**src/rtl/imem_pkg.sv**
```systemverilog
// Shared definitions for the instruction/data memory blocks: NOP fill word,
// sequencer state encoding and the address-to-index legality check.
package imem_pkg;

    localparam int CHK_W = 64;
    localparam logic [31:0] NOP_WORD_DEFAULT = 32'h003F0000;

    typedef enum logic {
        ST_CLEAR = 1'b0,
        ST_READY = 1'b1
    } state_t;

    typedef struct packed {
        logic             err;
        logic [CHK_W-1:0] idx;
    } addr_chk_t;

    // Addresses are widened to CHK_W so that no upper bit escapes the range test.
    function automatic addr_chk_t addr_decode(input logic [CHK_W-1:0] addr,
                                              input logic             byte_addr,
                                              input logic [CHK_W-1:0] depth);
        addr_chk_t r;
        r.idx = byte_addr ? (addr >> 2) : addr;
        r.err = (r.idx >= depth) || (byte_addr && (addr[1:0] != 2'b00));
        return r;
    endfunction

endpackage

```
**src/rtl/imem_ram_1w1r.sv**
```systemverilog
// Plain storage array: one synchronous write port, one combinational read port.
module imem_ram_1w1r #(
    parameter int DATA_W = 32,
    parameter int DEPTH  = 32,
    parameter int IDX_W  = $clog2(DEPTH)
) (
    input  logic              clk_i,
    input  logic              we_i,
    input  logic [IDX_W-1:0]  waddr_i,
    input  logic [DATA_W-1:0] wdata_i,
    input  logic [IDX_W-1:0]  raddr_i,
    output logic [DATA_W-1:0] rdata_o
);

    logic [DATA_W-1:0] mem_q [DEPTH];

    always_ff @(posedge clk_i) begin
        if (we_i) begin
            mem_q[waddr_i] <= wdata_i;
        end
    end

    assign rdata_o = mem_q[raddr_i];

endmodule

```
**src/rtl/imem_banked_loader.sv**
```systemverilog
// Fetch-side instruction store: NOP clear sweep after reset, runtime write port,
// pipelined fetch (1 or 2 cycles) with range/alignment error reporting.
module imem_banked_loader
    import imem_pkg::*;
#(
    parameter int DATA_W    = 32,
    parameter int ADDR_W    = 32,
    parameter int DEPTH     = 32,
    parameter int RD_LAT    = 1,
    parameter int BYTE_ADDR = 0,
    parameter logic [DATA_W-1:0] NOP_WORD = DATA_W'(NOP_WORD_DEFAULT)
) (
    input  logic              clka,
    input  logic              rst_n,
    output logic              ready,
    input  logic              fetch_req,
    input  logic [ADDR_W-1:0] fetch_addr,
    output logic              fetch_valid,
    output logic [DATA_W-1:0] fetch_data,
    output logic              fetch_err,
    input  logic              wr_en,
    input  logic [ADDR_W-1:0] wr_addr,
    input  logic [DATA_W-1:0] wr_data,
    output logic              wr_err
);

    localparam int               IDX_W     = $clog2(DEPTH);
    localparam logic [CHK_W-1:0] DEPTH_W   = CHK_W'(DEPTH);
    localparam logic             BYTE_MODE = (BYTE_ADDR != 0);

    state_t            state_q;
    logic [IDX_W-1:0]  cnt_q;
    logic              ready_q;
    logic              wr_err_q;
    addr_chk_t         fchk, wchk;
    logic              clearing, wr_legal, accept, fwd;
    logic              ram_we;
    logic [IDX_W-1:0]  ram_waddr;
    logic [DATA_W-1:0] ram_wdata, ram_rdata, fetch_word;

    assign fchk = addr_decode(CHK_W'(fetch_addr), BYTE_MODE, DEPTH_W);
    assign wchk = addr_decode(CHK_W'(wr_addr), BYTE_MODE, DEPTH_W);

    always_ff @(posedge clka) begin
        if (!rst_n) begin
            state_q <= ST_CLEAR;
            cnt_q   <= '0;
            ready_q <= 1'b0;
        end else begin
            case (state_q)
                ST_CLEAR: begin
                    cnt_q <= cnt_q + 1'b1;
                    if (cnt_q == IDX_W'(DEPTH - 1)) begin
                        state_q <= ST_READY;
                        ready_q <= 1'b1;
                    end
                end
                default: ready_q <= 1'b1;
            endcase
        end
    end

    assign clearing  = (state_q == ST_CLEAR);
    assign wr_legal  = wr_en && ready_q && !wchk.err;
    assign ram_we    = rst_n && (clearing || wr_legal);
    assign ram_waddr = clearing ? cnt_q : wchk.idx[IDX_W-1:0];
    assign ram_wdata = clearing ? NOP_WORD : wr_data;

    always_ff @(posedge clka) begin
        if (!rst_n) wr_err_q <= 1'b0;
        else        wr_err_q <= wr_en && (!ready_q || wchk.err);
    end

    imem_ram_1w1r #(
        .DATA_W (DATA_W),
        .DEPTH  (DEPTH),
        .IDX_W  (IDX_W)
    ) u_ram (
        .clk_i   (clka),
        .we_i    (ram_we),
        .waddr_i (ram_waddr),
        .wdata_i (ram_wdata),
        .raddr_i (fchk.idx[IDX_W-1:0]),
        .rdata_o (ram_rdata)
    );

    // Write-first: a same-edge legal write to the fetched index wins over the array.
    assign accept     = fetch_req && ready_q;
    assign fwd        = wr_legal && (wchk.idx == fchk.idx);
    assign fetch_word = fchk.err ? NOP_WORD : (fwd ? wr_data : ram_rdata);

    // Stage p0: captured on the accepting edge
    logic              vld_p0_q, err_p0_q;
    logic [DATA_W-1:0] data_p0_q;

    always_ff @(posedge clka) begin
        if (!rst_n) begin
            vld_p0_q  <= 1'b0;
            err_p0_q  <= 1'b0;
            data_p0_q <= NOP_WORD;
        end else begin
            vld_p0_q <= accept;
            err_p0_q <= accept && fchk.err;
            if (accept) data_p0_q <= fetch_word;
        end
    end

    generate
        if (RD_LAT == 2) begin : g_lat2
            // Stage p1: extra output register, data/err/valid move together
            logic              vld_p1_q, err_p1_q;
            logic [DATA_W-1:0] data_p1_q;

            always_ff @(posedge clka) begin
                if (!rst_n) begin
                    vld_p1_q  <= 1'b0;
                    err_p1_q  <= 1'b0;
                    data_p1_q <= NOP_WORD;
                end else begin
                    vld_p1_q <= vld_p0_q;
                    err_p1_q <= err_p0_q;
                    if (vld_p0_q) data_p1_q <= data_p0_q;
                end
            end

            assign fetch_valid = vld_p1_q;
            assign fetch_err   = err_p1_q;
            assign fetch_data  = data_p1_q;
        end else begin : g_lat1
            assign fetch_valid = vld_p0_q;
            assign fetch_err   = err_p0_q;
            assign fetch_data  = data_p0_q;
        end
    endgenerate

    assign ready  = ready_q;
    assign wr_err = wr_err_q;

endmodule
```
**config.mk**
```make
export PLATFORM = ihp-sg13g2
export DESIGN_NAME = imem_banked_loader
export DESIGN_NICKNAME = d
export VERILOG_FILES = /design/src/rtl/imem_pkg.sv /design/src/rtl/imem_ram_1w1r.sv /design/src/rtl/imem_banked_loader.sv
export SDC_FILE = /design/constraint.sdc
export NUM_CORES = 1
export LEC_CHECK = 0
export ABC_AREA = 1
export BUFFER_PORTS_ARGS = -buffer_cell sg13g2_buf_4
export CAP_MARGIN = 20
export CORE_ASPECT_RATIO = 0.8
export CORE_UTILIZATION = 48
export CTS_BUF_LIST = sg13g2_buf_8
export DETAILED_ROUTE_END_ITERATION = 8
export GPL_TIMING_DRIVEN = 0
export PLACE_DENSITY = 0.66
export SLEW_MARGIN = 20
export SYNTH_ARGS = -nofsm -noshare
export SYNTH_HDL_FRONTEND = slang
export SYNTH_HIERARCHICAL = 1
export SYNTH_SLANG_ARGS = --single-unit
```
**constraint.sdc**
```tcl
create_clock -name clka -period 2.7 [get_ports clka]
set_input_delay 0.405 -clock clka [delete_from_list [all_inputs] [get_ports clka]]
set_output_delay 0.405 -clock clka [all_outputs]
set_load 0.03 [all_outputs]
```
**ihp-sg13g2_excerpts/config.mk**
```make
# From ihp-sg13g2/config.mk (excerpt)
# The design's config.mk overrides what is set with ?=.
export DONT_USE_CELLS += \
sg13g2_lgcp_1 \
sg13g2_sighold \
sg13g2_slgcp_1 \
sg13g2_dfrbp_2
export MIN_ROUTING_LAYER    ?= Metal2
export MAX_ROUTING_LAYER    ?= Metal5
```
**ihp-sg13g2_excerpts/tech.lef**
```lef
# From ihp-sg13g2/lef/sg13g2_tech.lef (excerpt)
LAYER Metal2
  TYPE ROUTING ;
  DIRECTION VERTICAL ;
  PITCH 0.48 ;
  WIDTH 0.20 ;
END Metal2
LAYER Metal3
  TYPE ROUTING ;
  DIRECTION HORIZONTAL ;
  PITCH 0.42 ;
  WIDTH 0.20 ;
END Metal3
LAYER Metal4
  TYPE ROUTING ;
  DIRECTION VERTICAL ;
  PITCH 0.48 ;
  WIDTH 0.20 ;
END Metal4
LAYER Metal5
  TYPE ROUTING ;
  DIRECTION HORIZONTAL ;
  PITCH 0.42 ;
  WIDTH 0.20 ;
END Metal5
# From ihp-sg13g2/lef/sg13g2_stdcell.lef (excerpt)
SITE CoreSite
  CLASS CORE ;
  SIZE 0.48 BY 3.78 ;
END CoreSite
```
**ihp-sg13g2_excerpts/setRC.tcl**
```tcl
# From ihp-sg13g2/setRC.tcl (excerpt)
# kohm/um and pF/um, for estimates until the routed wires are extracted.
set_layer_rc -layer Metal2 -resistance 2.53519E-03 -capacitance 1.69121E-04
set_layer_rc -layer Metal3 -resistance 1.54329E-03 -capacitance 1.82832E-04
set_layer_rc -layer Metal4 -resistance 6.31424E-04 -capacitance 1.66454E-04
set_layer_rc -layer Metal5 -resistance 6.84051E-04 -capacitance 8.57431E-05
set_wire_rc -signal -resistance 2.07259E-03 -capacitance 1.73072E-04
set_wire_rc -clock -resistance 2.48603E-03 -capacitance 1.44812E-04
```
**ihp-sg13g2_excerpts/cells.lib**
```liberty
/* Excerpt of the cell library that the flow read, with its values unchanged. Cells: for some kinds
   of gate, the type with the most total area after synthesis of run 1. Some cells of the worst
   setup path after layout of run 1 are included. Some of that path's arcs have their delay table,
   with only the index points near the path's slews and loads. Other cells, attributes and tables
   are omitted. */
/* ihp-sg13g2/lib/sg13g2_stdcell_typ_1p20V_25C.lib */
library (sg13g2_stdcell_typ_1p20V_25C) {
  delay_model : table_lookup;
  capacitive_load_unit (1,pf);
  leakage_power_unit : "1pW";
  time_unit : "1ns";
  voltage_unit : "1V";
  input_threshold_pct_fall : 50;
  input_threshold_pct_rise : 50;
  nom_temperature : 25;
  nom_voltage : 1.2;
  output_threshold_pct_fall : 50;
  output_threshold_pct_rise : 50;
  slew_lower_threshold_pct_fall : 20;
  slew_lower_threshold_pct_rise : 20;
  slew_upper_threshold_pct_fall : 80;
  slew_upper_threshold_pct_rise : 80;
  operating_conditions (sg13g2_stdcell_typ_1p20V_25C) {
    process : 1;
    temperature : 25;
    voltage : 1.2;
  }
  lu_table_template (TIMING_DELAY_7x7ds1) {
    variable_1 : input_net_transition;
    variable_2 : total_output_net_capacitance;
  }
  cell (sg13g2_a21oi_2) {
    area : 14.5152;
    pin (Y) {
      direction : "output";
      function : "!((A1*A2)+B1)";
      timing () {
        related_pin : "A1";
        timing_sense : negative_unate;
        timing_type : combinational;
        cell_rise (TIMING_DELAY_7x7ds1) {
          index_1 ("0.0966, 0.174, 0.3294");
          index_2 ("0.001, 0.0468");
          values ( \
            "0.0672979, 0.210893", \
            "0.0802396, 0.238021", \
            "0.0951889, 0.285704" \
          );
        }
      }
    }
    pin (A1) {
      direction : "input";
      capacitance : 0.00581304;
    }
    pin (A2) {
      direction : "input";
      capacitance : 0.00608028;
    }
    pin (B1) {
      direction : "input";
      capacitance : 0.00564011;
    }
  }
  cell (sg13g2_buf_16) {
    area : 45.36;
    pin (X) {
      direction : "output";
      function : "A";
      timing () {
        related_pin : "A";
        timing_sense : positive_unate;
        timing_type : combinational;
        cell_rise (TIMING_DELAY_7x7ds1) {
          index_1 ("0.0186, 0.0966, 0.174");
          index_2 ("0.001, 0.3744, 0.624");
          values ( \
            "0.0559696, 0.129942, 0.174003", \
            "0.09361, 0.168776, 0.212744", \
            "0.118026, 0.195208, 0.238981" \
          );
        }
      }
    }
    pin (A) {
      direction : "input";
      capacitance : 0.0170499;
    }
  }
  cell (sg13g2_dfrbpq_1) {
    area : 48.9888;
    cell_leakage_power : 510.516;
    pin (Q) {
      direction : "output";
      function : "IQ";
    }
    pin (CLK) {
      direction : "input";
      capacitance : 0.00276968;
    }
    pin (D) {
      direction : "input";
      capacitance : 0.00141962;
    }
    pin (RESET_B) {
      direction : "input";
      capacitance : 0.00508666;
    }
    ff (IQ,IQN) {
      clear : "RESET_B'";
      clocked_on : "CLK";
      next_state : "D";
    }
  }
  cell (sg13g2_inv_1) {
    area : 5.4432;
    pin (Y) {
      direction : "output";
      function : "!(A)";
      timing () {
        related_pin : "A";
        timing_sense : negative_unate;
        timing_type : combinational;
        cell_fall (TIMING_DELAY_7x7ds1) {
          index_1 ("0.174, 0.3294");
          index_2 ("0.001, 0.0234");
          values ( \
            "0.0504068, 0.151895", \
            "0.0639681, 0.20284" \
          );
        }
      }
    }
    pin (A) {
      direction : "input";
      capacitance : 0.00286745;
    }
  }
  cell (sg13g2_nand2_1) {
    area : 7.2576;
    cell_leakage_power : 81.2456;
    pin (Y) {
      direction : "output";
      function : "!(A*B)";
      timing () {
        related_pin : "A";
        timing_sense : negative_unate;
        timing_type : combinational;
        cell_fall (TIMING_DELAY_7x7ds1) {
          index_1 ("0.174, 0.3294, 0.6408");
          index_2 ("0.001, 0.0234");
          values ( \
            "0.0657727, 0.201198", \
            "0.083334, 0.257155", \
            "0.108238, 0.339725" \
          );
        }
      }
      timing () {
        related_pin : "B";
        timing_sense : negative_unate;
        timing_type : combinational;
        cell_rise (TIMING_DELAY_7x7ds1) {
          index_1 ("0.0966, 0.174, 0.3294, 0.6408");
          index_2 ("0.039, 0.0648");
          values ( \
            "0.178013, 0.249646", \
            "0.217453, 0.29175", \
            "0.284003, 0.369849", \
            "0.384298, 0.495999" \
          );
        }
      }
    }
    pin (A) {
      direction : "input";
      capacitance : 0.00288593;
    }
    pin (B) {
      direction : "input";
      capacitance : 0.00297812;
    }
  }
  cell (sg13g2_nand2_2) {
    area : 10.8864;
    pin (Y) {
      direction : "output";
      function : "!(A*B)";
      timing () {
        related_pin : "B";
        timing_sense : negative_unate;
        timing_type : combinational;
        cell_rise (TIMING_DELAY_7x7ds1) {
          index_1 ("0.0186, 0.0966");
          index_2 ("0.001, 0.0468");
          values ( \
            "0.0246127, 0.0903247", \
            "0.0487727, 0.133504" \
          );
        }
      }
    }
    pin (A) {
      direction : "input";
      capacitance : 0.00559162;
    }
    pin (B) {
      direction : "input";
      capacitance : 0.00571313;
    }
  }
  cell (sg13g2_nand3_1) {
    area : 9.072;
    pin (Y) {
      direction : "output";
      function : "!(A*B*C)";
      timing () {
        related_pin : "B";
        timing_sense : negative_unate;
        timing_type : combinational;
        cell_fall (TIMING_DELAY_7x7ds1) {
          index_1 ("0.0186, 0.0966");
          index_2 ("0.001, 0.0234, 0.039");
          values ( \
            "0.0533148, 0.188643, 0.281644", \
            "0.0793009, 0.223065, 0.316535" \
          );
        }
      }
    }
    pin (A) {
      direction : "input";
      capacitance : 0.00287977;
    }
    pin (B) {
      direction : "input";
      capacitance : 0.00300949;
    }
    pin (C) {
      direction : "input";
      capacitance : 0.00297917;
    }
  }
  cell (sg13g2_o21ai_1) {
    area : 9.072;
    cell_leakage_power : 126.64;
    pin (Y) {
      direction : "output";
      function : "!((A1+A2)*B1)";
    }
    pin (A1) {
      direction : "input";
      capacitance : 0.00337155;
    }
    pin (A2) {
      direction : "input";
      capacitance : 0.0033406;
    }
    pin (B1) {
      direction : "input";
      capacitance : 0.00320963;
    }
  }
}
```
# Yosys cells after proc, flatten, opt, wreduce, memory -nomap -nowiden
# Memories as Yosys holds them, arrays and structs flattened.
# Cells that the tools add are included.
[word_totals]
reg_bits = 42
mem_bits_rw = 1024
inputBits = 100
out_inout_bits = 36
word_cells = 36
n_memories = 1
[memory_table]
columns = ["memory", "depth", "width", "read_ports", "rd_clocked_by_memory_dff", "write_ports", "line_no", "rtl"]
rows = [
  ["u_ram.mem_q", 32, 32, 1, 0, 1, "imem_ram_1w1r.sv:15", "logic [DATA_W-1:0] mem_q [DEPTH];"],
]
[classes]
add_sub_neg = 1
magnitude_cmp = 2
n_eq_ne = 2
mux = 10
bitwise = 1
n_reduce_logical = 12
[op_table]
columns = ["operator", "count"]
rows = [
  ["$mux 32", 3],
  ["$ge 32x6->1 const B", 2],
  ["$eq 32x32->1", 1],
  ["$logic_and 1x1->1", 7],
  ["$mux 1", 6],
  ["$add 5x1->5 const B", 1],
  ["$eq 5x5->1 const B", 1],
  ["$mux 5", 1],
  ["$logic_not 1->1", 2],
  ["$logic_or 1x1->1", 2],
  ["$reduce_bool 2->1", 1],
  ["$not 1->1", 1],
]

# Longest topological paths before layout
# Gate-level depths: netlist of run 1.
[depth]
word_depth = 7
depth_mapped = 17
ltp_nobuf = 13

# By module
# Netlist of run 1, hierarchy kept.
[by_module_without_submodules]
columns = ["module", "n_inst", "cells_each", "area_each_um2", "seq_area_each_um2"]
rows = [
  ["imem_ram_1w1r", 1, 6054, 97384.3, 50164.5],
  ["imem_banked_loader", 1, 526, 6448.4, 2057.5],
]

# Least setup slack after synthesis of run 1
# OpenSTA, ideal clock, no wires.
[synth_timing]
path_type = "in2reg"
from = "input port wr_addr[11]"
to = "memory u_ram.mem_q[7][10]"
setup_ns = 0.128
t_arrival_ns = 1.438
required_ns = 2.572
slack_ns = 1.134
cell_stages = 14
path_buffers = 3
cell_sequence = "nor2_2 -> nand2_2 -> nor2b_2 -> nand2_1 -> nor3_2 -> nor2_1 -> nor2_1 -> inv_2 -> nor3_1 -> buf_4 -> nand2_1 -> buf_4 -> buf_8 -> o21ai_1"
[synth_via]
elab_chain_cells = 7
[synth_rtl]
columns = ["item", "line_no", "rtl"]
rows = [
  ["start: declaration", "imem_banked_loader.sv:22", "input logic [ADDR_W-1:0] wr_addr,"],
  ["$ge 32x6->1", "imem_pkg.sv:24", "r.err = (r.idx >= depth) || (byte_addr && (addr[1:0] != 2'b00));"],
  ["$logic_not 1->1", "imem_banked_loader.sv:64", "assign wr_legal = wr_en && ready_q && !wchk.err;"],
  ["$logic_and 1x1->1", "imem_banked_loader.sv:64", ""],
  ["$logic_or 1x1->1", "imem_banked_loader.sv:65", "assign ram_we = rst_n && (clearing || wr_legal);"],
  ["$logic_and 1x1->1", "imem_banked_loader.sv:65", ""],
  ["net ram_we", "imem_banked_loader.sv:37", "logic ram_we;"],
  ["$mux 1", "imem_ram_1w1r.sv:18", "if (we_i) begin"],
  ["$mux 1 (not written as such)", "imem_ram_1w1r.sv:19", "mem_q[waddr_i] <= wdata_i;"],
  ["end: declaration", "imem_ram_1w1r.sv:15", ""],
]
# The timed path passes the listed nets, and every way through them passes these cells.

# Worst setup path after layout of run 1
[layout_timing]
from = "input port fetch_addr[2]"
to = "register data_p0_q[13], in the netlist fetch_data[13]"
[layout_via]
word_cells_on_any_way = 6
classes_between = "1 x order compare; 1 x eq/ne; 2 x mux; 1 x reduce/logical; 1 x memory"
[layout_rtl]
columns = ["item", "line_no", "rtl"]
rows = [
  ["start: declaration", "imem_banked_loader.sv:17", "input logic [ADDR_W-1:0] fetch_addr,"],
  ["$mem_v2 32x32", "n/a", ""],
  ["net ram_rdata[13]", "imem_banked_loader.sv:39", "logic [DATA_W-1:0] ram_wdata, ram_rdata, fetch_word;"],
  ["$mux 32 (2 in a row)", "imem_banked_loader.sv:90", "assign fetch_word = fchk.err ? NOP_WORD : (fwd ? wr_data : ram_rdata);"],
  ["end signal: assignment", "imem_banked_loader.sv:104", "if (accept) data_p0_q <= fetch_word;"],
  ["end: declaration", "imem_banked_loader.sv:94", "logic [DATA_W-1:0] data_p0_q;"],
]
# The timed path passes the listed nets, and every way through them passes these cells.
# A chain may end at the register's enable or synchronous reset.

# Cells and area after synthesis of run 1, for the excerpt's cell types
[synth_cell_usage]
columns = ["lib_cell", "count", "total_area_um2"]
rows = [
  ["dfrbpq_1", 1066, 52222.1],
  ["nand2_1", 2137, 15509.5],
  ["o21ai_1", 1036, 9398.6],
  ["nand3_1", 734, 6658.8],
  ["inv_1", 314, 1709.2],
  ["buf_16", 33, 1496.9],
  ["nand2_2", 27, 293.9],
  ["a21oi_2", 10, 145.2],
  ["other types (27)", 1223, 16398.5],
  ["total", 6580, 103832.7],
]

# Cell delays on the worst setup path of the routed design of run 1
# Extracted parasitics: loads include the wires, and delays are computed at the effective capacitance, not at the whole load.
[layout_launch]
path_type = "in2reg"
port_arrival_ns = 0.4050
[layout_path_arcs]
columns = ["lib_cell", "arc", "edge_in_out", "wire_delay_in_ns", "input_slew_ns", "load_cap_pF", "arc_delay_ns"]
rows = [
  ["buf_4", "A to X", "fall to fall", 0.0004, 0.0007, 0.0228, 0.0684],
  ["buf_16", "A to X", "fall to fall", 0.0015, 0.0309, 0.1278, 0.0821],
  ["inv_8", "A to Y", "fall to rise", 0.0200, 0.0560, 0.0365, 0.0375],
  ["buf_16", "A to X", "rise to rise", 0.0022, 0.0317, 0.0959, 0.0803],
  ["buf_8", "A to X", "rise to rise", 0.0010, 0.0368, 0.0164, 0.0706],
  ["buf_1", "A to X", "rise to rise", 0.0010, 0.0224, 0.1241, 0.3778],
  ["buf_8", "A to X", "rise to rise", 0.0403, 0.5132, 0.0468, 0.2029],
  ["buf_1", "A to X", "rise to rise", 0.0004, 0.0548, 0.1204, 0.3921],
  ["nand2_1", "A to Y", "rise to fall", 0.0198, 0.4932, 0.0036, 0.1197],
  ["nand3_1", "A to Y", "fall to rise", 0.0001, 0.0978, 0.0039, 0.0601],
  ["nand3_1", "A to Y", "rise to fall", 0.0003, 0.0833, 0.0292, 0.2445],
  ["nand3_1", "B to Y", "fall to rise", 0.0021, 0.2684, 0.0038, 0.0989],
  ["nand3_1", "B to Y", "rise to fall", 0.0001, 0.0832, 0.0287, 0.2464],
  ["nand2_1", "B to Y", "fall to rise", 0.0045, 0.2528, 0.0404, 0.2531],
  ["inv_1", "A to Y", "rise to fall", 0.0048, 0.2065, 0.0080, 0.0869],
  ["nand2_2", "B to Y", "fall to rise", 0.0006, 0.0621, 0.0044, 0.0436],
  ["nand3_1", "B to Y", "rise to fall", 0.0003, 0.0467, 0.0108, 0.1230],
  ["a21oi_2", "A1 to Y", "fall to rise", 0.0009, 0.1106, 0.0020, 0.0728],
]
[layout_capture]
t_arrival_ns = 3.1661
required_ns = 3.0772
slack_ns = -0.0889

==> results.json, run 1 <==
{
  "fin_setup_tns_ns": -0.2246,
  "slew-limit-headroom_pct": 69.95,
  "cts_sinks": 1066,
  "swShare_pct": 18.76,
  "final_core_util_pct": 57.10,
  "p_leak_nw": 6385,
  "vias": 55660,
  "clk_pin_slew_ns": 0.03,
  "path_common_cell": "nand3_1",
  "setup_viol": 4,
  "start_util_pct": 48.52,
  "p_sw_mw": 6.450,
  "post-route-drc-count": 2,
  "syn2layout_area_growth_pct": 17.68,
  "fill_cells": 11820,
  "io_pins": 136,
  "dr_wl_metal4_um": 52430,
  "gp_congestion": 0.5995,
  "max_stage_delay_ns": 0.39,
  "core_region_area_mm2": 0.2140,
  "max_cap_violations": 0,
  "nWellTaps": 0,
  "p_clk_share_pct": 28.0,
  "first_pass_iters": 9,
  "ys.flop_type": "dfrbpq_1",
  "synth-seq-area-share_pct": 50.29,
  "yosysTopAreaCell": "dfrbpq_1",
  "synth.area.top_cells": "dfrbpq_1 50%, nand2_1 15%, o21ai_1 9.1%, buf_8 7.1%, nand3_1 6.4%",
  "grt_pass1_vias": 51680,
  "violations": "DRC, fanout limit, setup timing",
  "synth.top_cell.area_share_pct": 50.29,
  "grt_use_total_pct": 20.29,
  "synth_most_common_cell": "nand2_1",
  "cts-root-buf": "buf_8",
  "totalPowerFinal_mw": 34.37,
  "cts_max_level": 5,
  "worstMarginPinSlew_ns": 0.7535,
  "power_density_mw_per_mm2": 281.3,
  "via_per_inst": 6.521,
  "synth_common_cells": "2137 x nand2_1, 1066 x dfrbpq_1, 1036 x o21ai_1",
  "chipHeight_um": 451,
  "wire_per_inst_um": 47.38,
  "dp.final_hpwl_um": 332500,
  "routed.top_layer": "Metal5",
  "grt_pass1_wl_um": 526200,
  "syn_area_per_cell_um2": 15.78,
  "clk_path_buf_depth": 4,
  "die_x_um": 555.0,
  "fin_area_mm2": 0.1222,
  "yosys.cell_types.count": 35,
  "drv_slew": 0,
  "seqPwrFrac_pct": 63.8,
  "arrival_ns": 3.17,
  "crit_type": "in -> reg",
  "crit_chain": "buf_4 -> buf_16 -> inv_8 -> buf_16 -> buf_8 -> buf_1 -> buf_8 -> buf_1 -> nand2_1 -> nand3_1 -> nand3_1 -> nand3_1 -> nand3_1 -> nand2_1 -> inv_1 -> nand2_2 -> nand3_1 -> a21oi_2",
  "status": "complete, but fails checks",
  "min_period_ns": 2.789,
  "drive_gt1_share_pct": 10.67,
  "fmaxAchievable_mhz": 358.6,
  "end_kind": "flip-flop",
  "synth-seq-cells": 1066,
  "skew_ns": 0.02614,
  "antenna_found_initial": 10,
  "synthCells": 6580,
  "hp-class": "in -> reg",
  "wl_metal2_um": 142300,
  "peakVddDrop_mv": 15.41,
  "internal_power_mw": 27.92,
  "cp-start-kind": "input port",
  "clk_latency_ns": 0.52,
  "cts_tree": "built",
  "wl_um": 404400,
  "routed-wl-metal3_um": 192700,
  "required_ns": 3.08,
  "ant_nets": 0,
  "cpMaxStageDelayCell": "buf_1",
  "dpl_cell_area_mm2": 0.1175,
  "crit_fanout": 8,
  "p_comb_share_pct": 8.2,
  "layout_setup_ws_ns": -0.08893,
  "syn_area_mm2": 0.1038,
  "fin_nets": 8619,
  "dp_slack_ns": -0.9960,
  "grt_overflow": 0,
  "grt_max_degree": 17,
  "synth_warnings": 4,
  "fin_crit_sh_pct": 103.3,
  "drv_fanout": 3,
  "cts_inserted_buffers": 183,
  "drt_iter0_drc": 6198,
  "rows": 109,
  "io_buffers": 135,
  "grt_setup_unrepaired": "no",
  "die_area_mm2": 0.2503,
  "finalHoldViolCount": 0
}
==> routing by layer <==
metal   GRT usage [%]  vias to the layer above
Metal1              -                    24970
Metal2          38.24                    26070
Metal3          35.68                     4008
Metal4          5.161                      615
Metal5          2.343                        -
==> what timing repair did <==
item,in CTS,in global routing
hold endpoints to repair,1,1
setup buffers,1,1
endpoints found under the setup margin,88,113
gates resized for setup,15,16
pin swaps,2,2
hold buffers,1,1
==> stage by stage <==
stage,instances,hold WS [ns]
floorplan,7644,0.2645
global placement,7779,0.2746
detailed placement,8328,0.2775
CTS,8523,0.007406
global route,8532,0.08087
finish,8535,0.1554
==> registers in the layout (all words and copies together) (netlist names) <==
name,cells
ready,1
state_q,1
wr_err,1
u_ram/mem_q,1024
fetch_data,32
fetch_err,1
fetch_valid,1
cnt_q,5
==> final cells by class <==
type	instances	area, um^2	area share, %
buffer	579	11380	9.313
clock buffer	190	4482	3.668
inverter	325	1814	1.485
multi-input combinational	4608	38400	31.43
tie	1066	7737	6.332
timing repair buffer	690	6095	4.988
clock inverter	3	16.33	0.01336
sequential	1066	52220	42.74
antenna	8	43.55	0.03564
==> worst paths after layout <==
check,from,slack (ns),cells past startpoint,endpoint
max,fetch_addr[2],-0.09,18,fetch_data[13]$_SDFFE_PN0P_
min,fetch_req,0.16,4,fetch_valid$_SDFF_PN0_
max reg2reg,state_q$_SDFF_PN0_,0.11,13,u_ram/mem_q[3][17]$_DFFE_PP_
min reg2reg,u_ram/mem_q[8][10]$_DFFE_PP_,0.29,2,u_ram/mem_q[8][10]$_DFFE_PP_
==> worst max-delay path, delay by kind of cell <==
kind / cells / cell delay [ns]
and+or+nand+nor: 8 / 1.18
buffers and inverters: 9 / 1.40
AOI/OAI and AO/OA: 1 / 0.07
==> kinds of logic after synthesis <==
kind of cell	synth area share [%]
other	0.01398
flip-flops	50.29
buffers and inverters	12.71
multiplexers	0.03495
AO/OA/AOI/OAI	10.14
AND/OR/NAND/NOR	26.33
XOR/XNOR	0.4753
==> cells in the final DEF, fill, tap and decap left out, drive strengths merged, types with 2 or more instances in the layout <==
cell         netlist  final
nand2           2164   2164
buf              577   1455
dfrbpq          1066   1066
tiehi              2   1066
o21ai           1036   1036
nand3            734    734
inv              325    328
nand2b           288    288
nor2             126    126
a21oi            116    116
nand3b            56     56
xnor2             28     28
nor3              22     22
nor2b             20     20
antennanp          0      8
xor2               6      6
nor4               5      5
mux2               2      2
dlygate4sd2        2      2
dlygate4sd3        0      2
==> power by group through the flow <==
| stage | logic [mW] | clock network [mW] | registers (mW) |
|---|---|---|---|
| floorplan | 1.45 | 0 | 22.1 |
| global placement | 2.45 | 0 | 22.1 |
| detailed placement | 2.68 | 0 | 22.2 |
| CTS | 2.69 | 9.48 | 21.9 |
| global route | 2.93 | 10.1 | 21.9 |
| finish | 2.81 | 9.63 | 21.9 |
Note: power is estimated with default switching activity, not from simulation.
==> run 2: changes to the inputs <==
- MAX_ROUTING_LAYER: default -> Metal4
- clock period: 2.7 -> 2.65 ns (I/O delays scaled with it)
==> results.json, run 2 (synthesis results as in run 1) <==
{
  "required_ns": 3.02,
  "internal_power_mw": 28.45,
  "swShare_pct": 19.23,
  "grt_pass1_vias": 52250,
  "clk_path_buf_depth": 4,
  "cts_inserted_buffers": 183,
  "drv_fanout": 2,
  "grt_setup_unrepaired": "no",
  "largest_register": "u_ram/mem_q",
  "cp-start-kind": "input port",
  "cts_tree": "built",
  "grt_pass1_wl_um": 534400,
  "gp_congestion": 0.7536,
  "clk_latency_ns": 0.51,
  "final_common_cell": "nand2_1",
  "peakVddDrop_mv": 15.97,
  "path_common_cell": "nand3_1",
  "grt_max_degree": 17,
  "post-route-drc-count": 0,
  "slew-limit-headroom_pct": 63.75,
  "fin_area_mm2": 0.1222,
  "max_stage_delay_ns": 0.42,
  "max_cap_violations": 0,
  "finalHoldViolCount": 0,
  "syn2layout_area_growth_pct": 17.71,
  "cts-root-buf": "buf_8",
  "end_kind": "flip-flop",
  "clk_pin_slew_ns": 0.03,
  "nWellTaps": 0,
  "hp-class": "in -> reg",
  "fill_cells": 11820,
  "dp.final_hpwl_um": 332500,
  "p_clk_share_pct": 28.1,
  "cts_sinks": 1066,
  "drt_iter0_drc": 8396,
  "crit_fanout": 8,
  "io_buffers": 135,
  "whs_ns": 0.1275,
  "fin_crit_sh_pct": 102.9,
  "arrival_ns": 3.10,
  "violations": "fanout limit, setup timing",
  "start_util_pct": 48.52,
  "p_leak_nw": 6385,
  "crit_type": "in -> reg",
  "core_region_area_mm2": 0.2140,
  "p_comb_share_pct": 8.4,
  "power_density_mw_per_mm2": 288.3,
  "wl_um": 407300,
  "fmaxAchievable_mhz": 366.6,
  "via_per_inst": 6.707,
  "grt_use_metal2_pct": 42.34,
  "io_pins": 136,
  "drive_gt1_share_pct": 10.89,
  "die_x_um": 555.0,
  "p_sw_mw": 6.775,
  "layout_setup_ws_ns": -0.07757,
  "crit_chain": "buf_4 -> buf_16 -> inv_8 -> buf_16 -> buf_8 -> buf_1 -> buf_8 -> buf_1 -> nand2_1 -> nand3_1 -> nand3_1 -> nand3_1 -> nand3_1 -> nand2_2 -> inv_1 -> nand2_2 -> nand3_1 -> a21oi_2",
  "rows": 109,
  "layout_common_cells": "2133 x nand2_1, 1066 x dfrbpq_1, 1066 x tiehi",
  "gr-usage-metal3_pct": 38.17,
  "status": "complete, but fails checks",
  "worstMarginPinSlew_ns": 0.9090,
  "skew_ns": 0.02896,
  "wire_per_inst_um": 47.74,
  "grt_overflow": 0,
  "antenna_found_initial": 11,
  "cts_max_level": 5,
  "grt.metal4_usage_pct": 1.088,
  "fin_nets": 8619,
  "seqPwrFrac_pct": 63.4,
  "final_core_util_pct": 57.12,
  "grt_use_total_pct": 28.06,
  "ant_nets": 0,
  "min_period_ns": 2.728,
  "chipHeight_um": 451,
  "setup_viol": 15,
  "vias": 57220,
  "top_usage_layer": "Metal2",
  "largest_reg_flops": 1024,
  "drv_slew": 0,
  "totalPowerFinal_mw": 35.23,
  "fin_setup_tns_ns": -0.5699,
  "dpl_cell_area_mm2": 0.1175,
  "die_area_mm2": 0.2503,
  "cpMaxStageDelayCell": "buf_1",
  "first_pass_iters": 8
}
-- run 2: changes by cell type in the layout (fill, tap and decap cells not counted), sizes merged --
cell	before	now
antennanp	8	5
-- run 2: path summary, 6_finish.rpt --
check | from | to | slack [ns] | cells after the start
min reg2reg | u_ram/mem_q[8][10]$_DFFE_PP_ | u_ram/mem_q[8][10]$_DFFE_PP_ | 0.29 | 2
max reg2reg | state_q$_SDFF_PN0_ | u_ram/mem_q[0][12]$_DFFE_PP_ | 0.03 | 13
max | fetch_addr[2] | fetch_data[13]$_SDFFE_PN0P_ | -0.08 | 18
min | rst_n | fetch_valid$_SDFF_PN0_ | 0.13 | 3
-- run 2: layer usage --
layer   vias up  part of all wire (%)  routed length [um]
Metal5        -                     0                   0
Metal2    27620                    37              149800
Metal4        0                    11               46470
Metal1    24970                     -                   -
Metal3     4629                    52              211100
-- run 2: worst max-delay path: cells and delay by family --
family	cells	cell delay, ns
buffers and inverters	9	1.41
and+or+nand+nor	8	1.21
AOI/OAI and AO/OA	1	0.08
-- run 2: per-stage QoR --
step	cells	setup WS, ns
6_report	8532	-0.07757
5_1_grt	8528	0.01292
4_1_cts	8525	0.005975
3_5_place_dp	8328	-1.039
3_3_place_gp	7779	0.1757
2_1_floorplan	7644	1.091
-- run 2: layout make-up --
| class | instances | area [um^2] | area share [%] |
|---|---|---|---|
| Buffer | 579 | 11380 | 9.311 |
| Tie cell | 1066 | 7737 | 6.330 |
| Multi-Input combinational cell | 4608 | 38420 | 31.43 |
| Antenna cell | 5 | 27.22 | 0.02227 |
| Clock buffer | 190 | 4482 | 3.667 |
| Inverter | 325 | 1814 | 1.485 |
| Clock inverter | 3 | 16.33 | 0.01336 |
| Timing Repair Buffer | 690 | 6127 | 5.013 |
| Sequential cell | 1066 | 52220 | 42.73 |
-- run 2: power by group through the flow --
| stage | registers (mW) | logic (mW) | clock network [mW] |
|---|---|---|---|
| final | 22.3 | 2.97 | 9.92 |
| after global routing | 22.3 | 3.03 | 10.3 |
| after detailed placement | 22.6 | 2.73 | 0 |
| after floorplan | 22.5 | 1.47 | 0 |
| after CTS | 22.3 | 2.74 | 9.66 |
| after global placement | 22.6 | 2.49 | 0 |
-- run 2: timing repair --
item,4_1_cts,5_1_grt
pin swaps,3,5
gates resized for setup,19,32
hold endpoints to repair,1,0
cloned,0,0
setup buffers,2,0
endpoints found under the setup margin,158,78
hold buffers,2,0
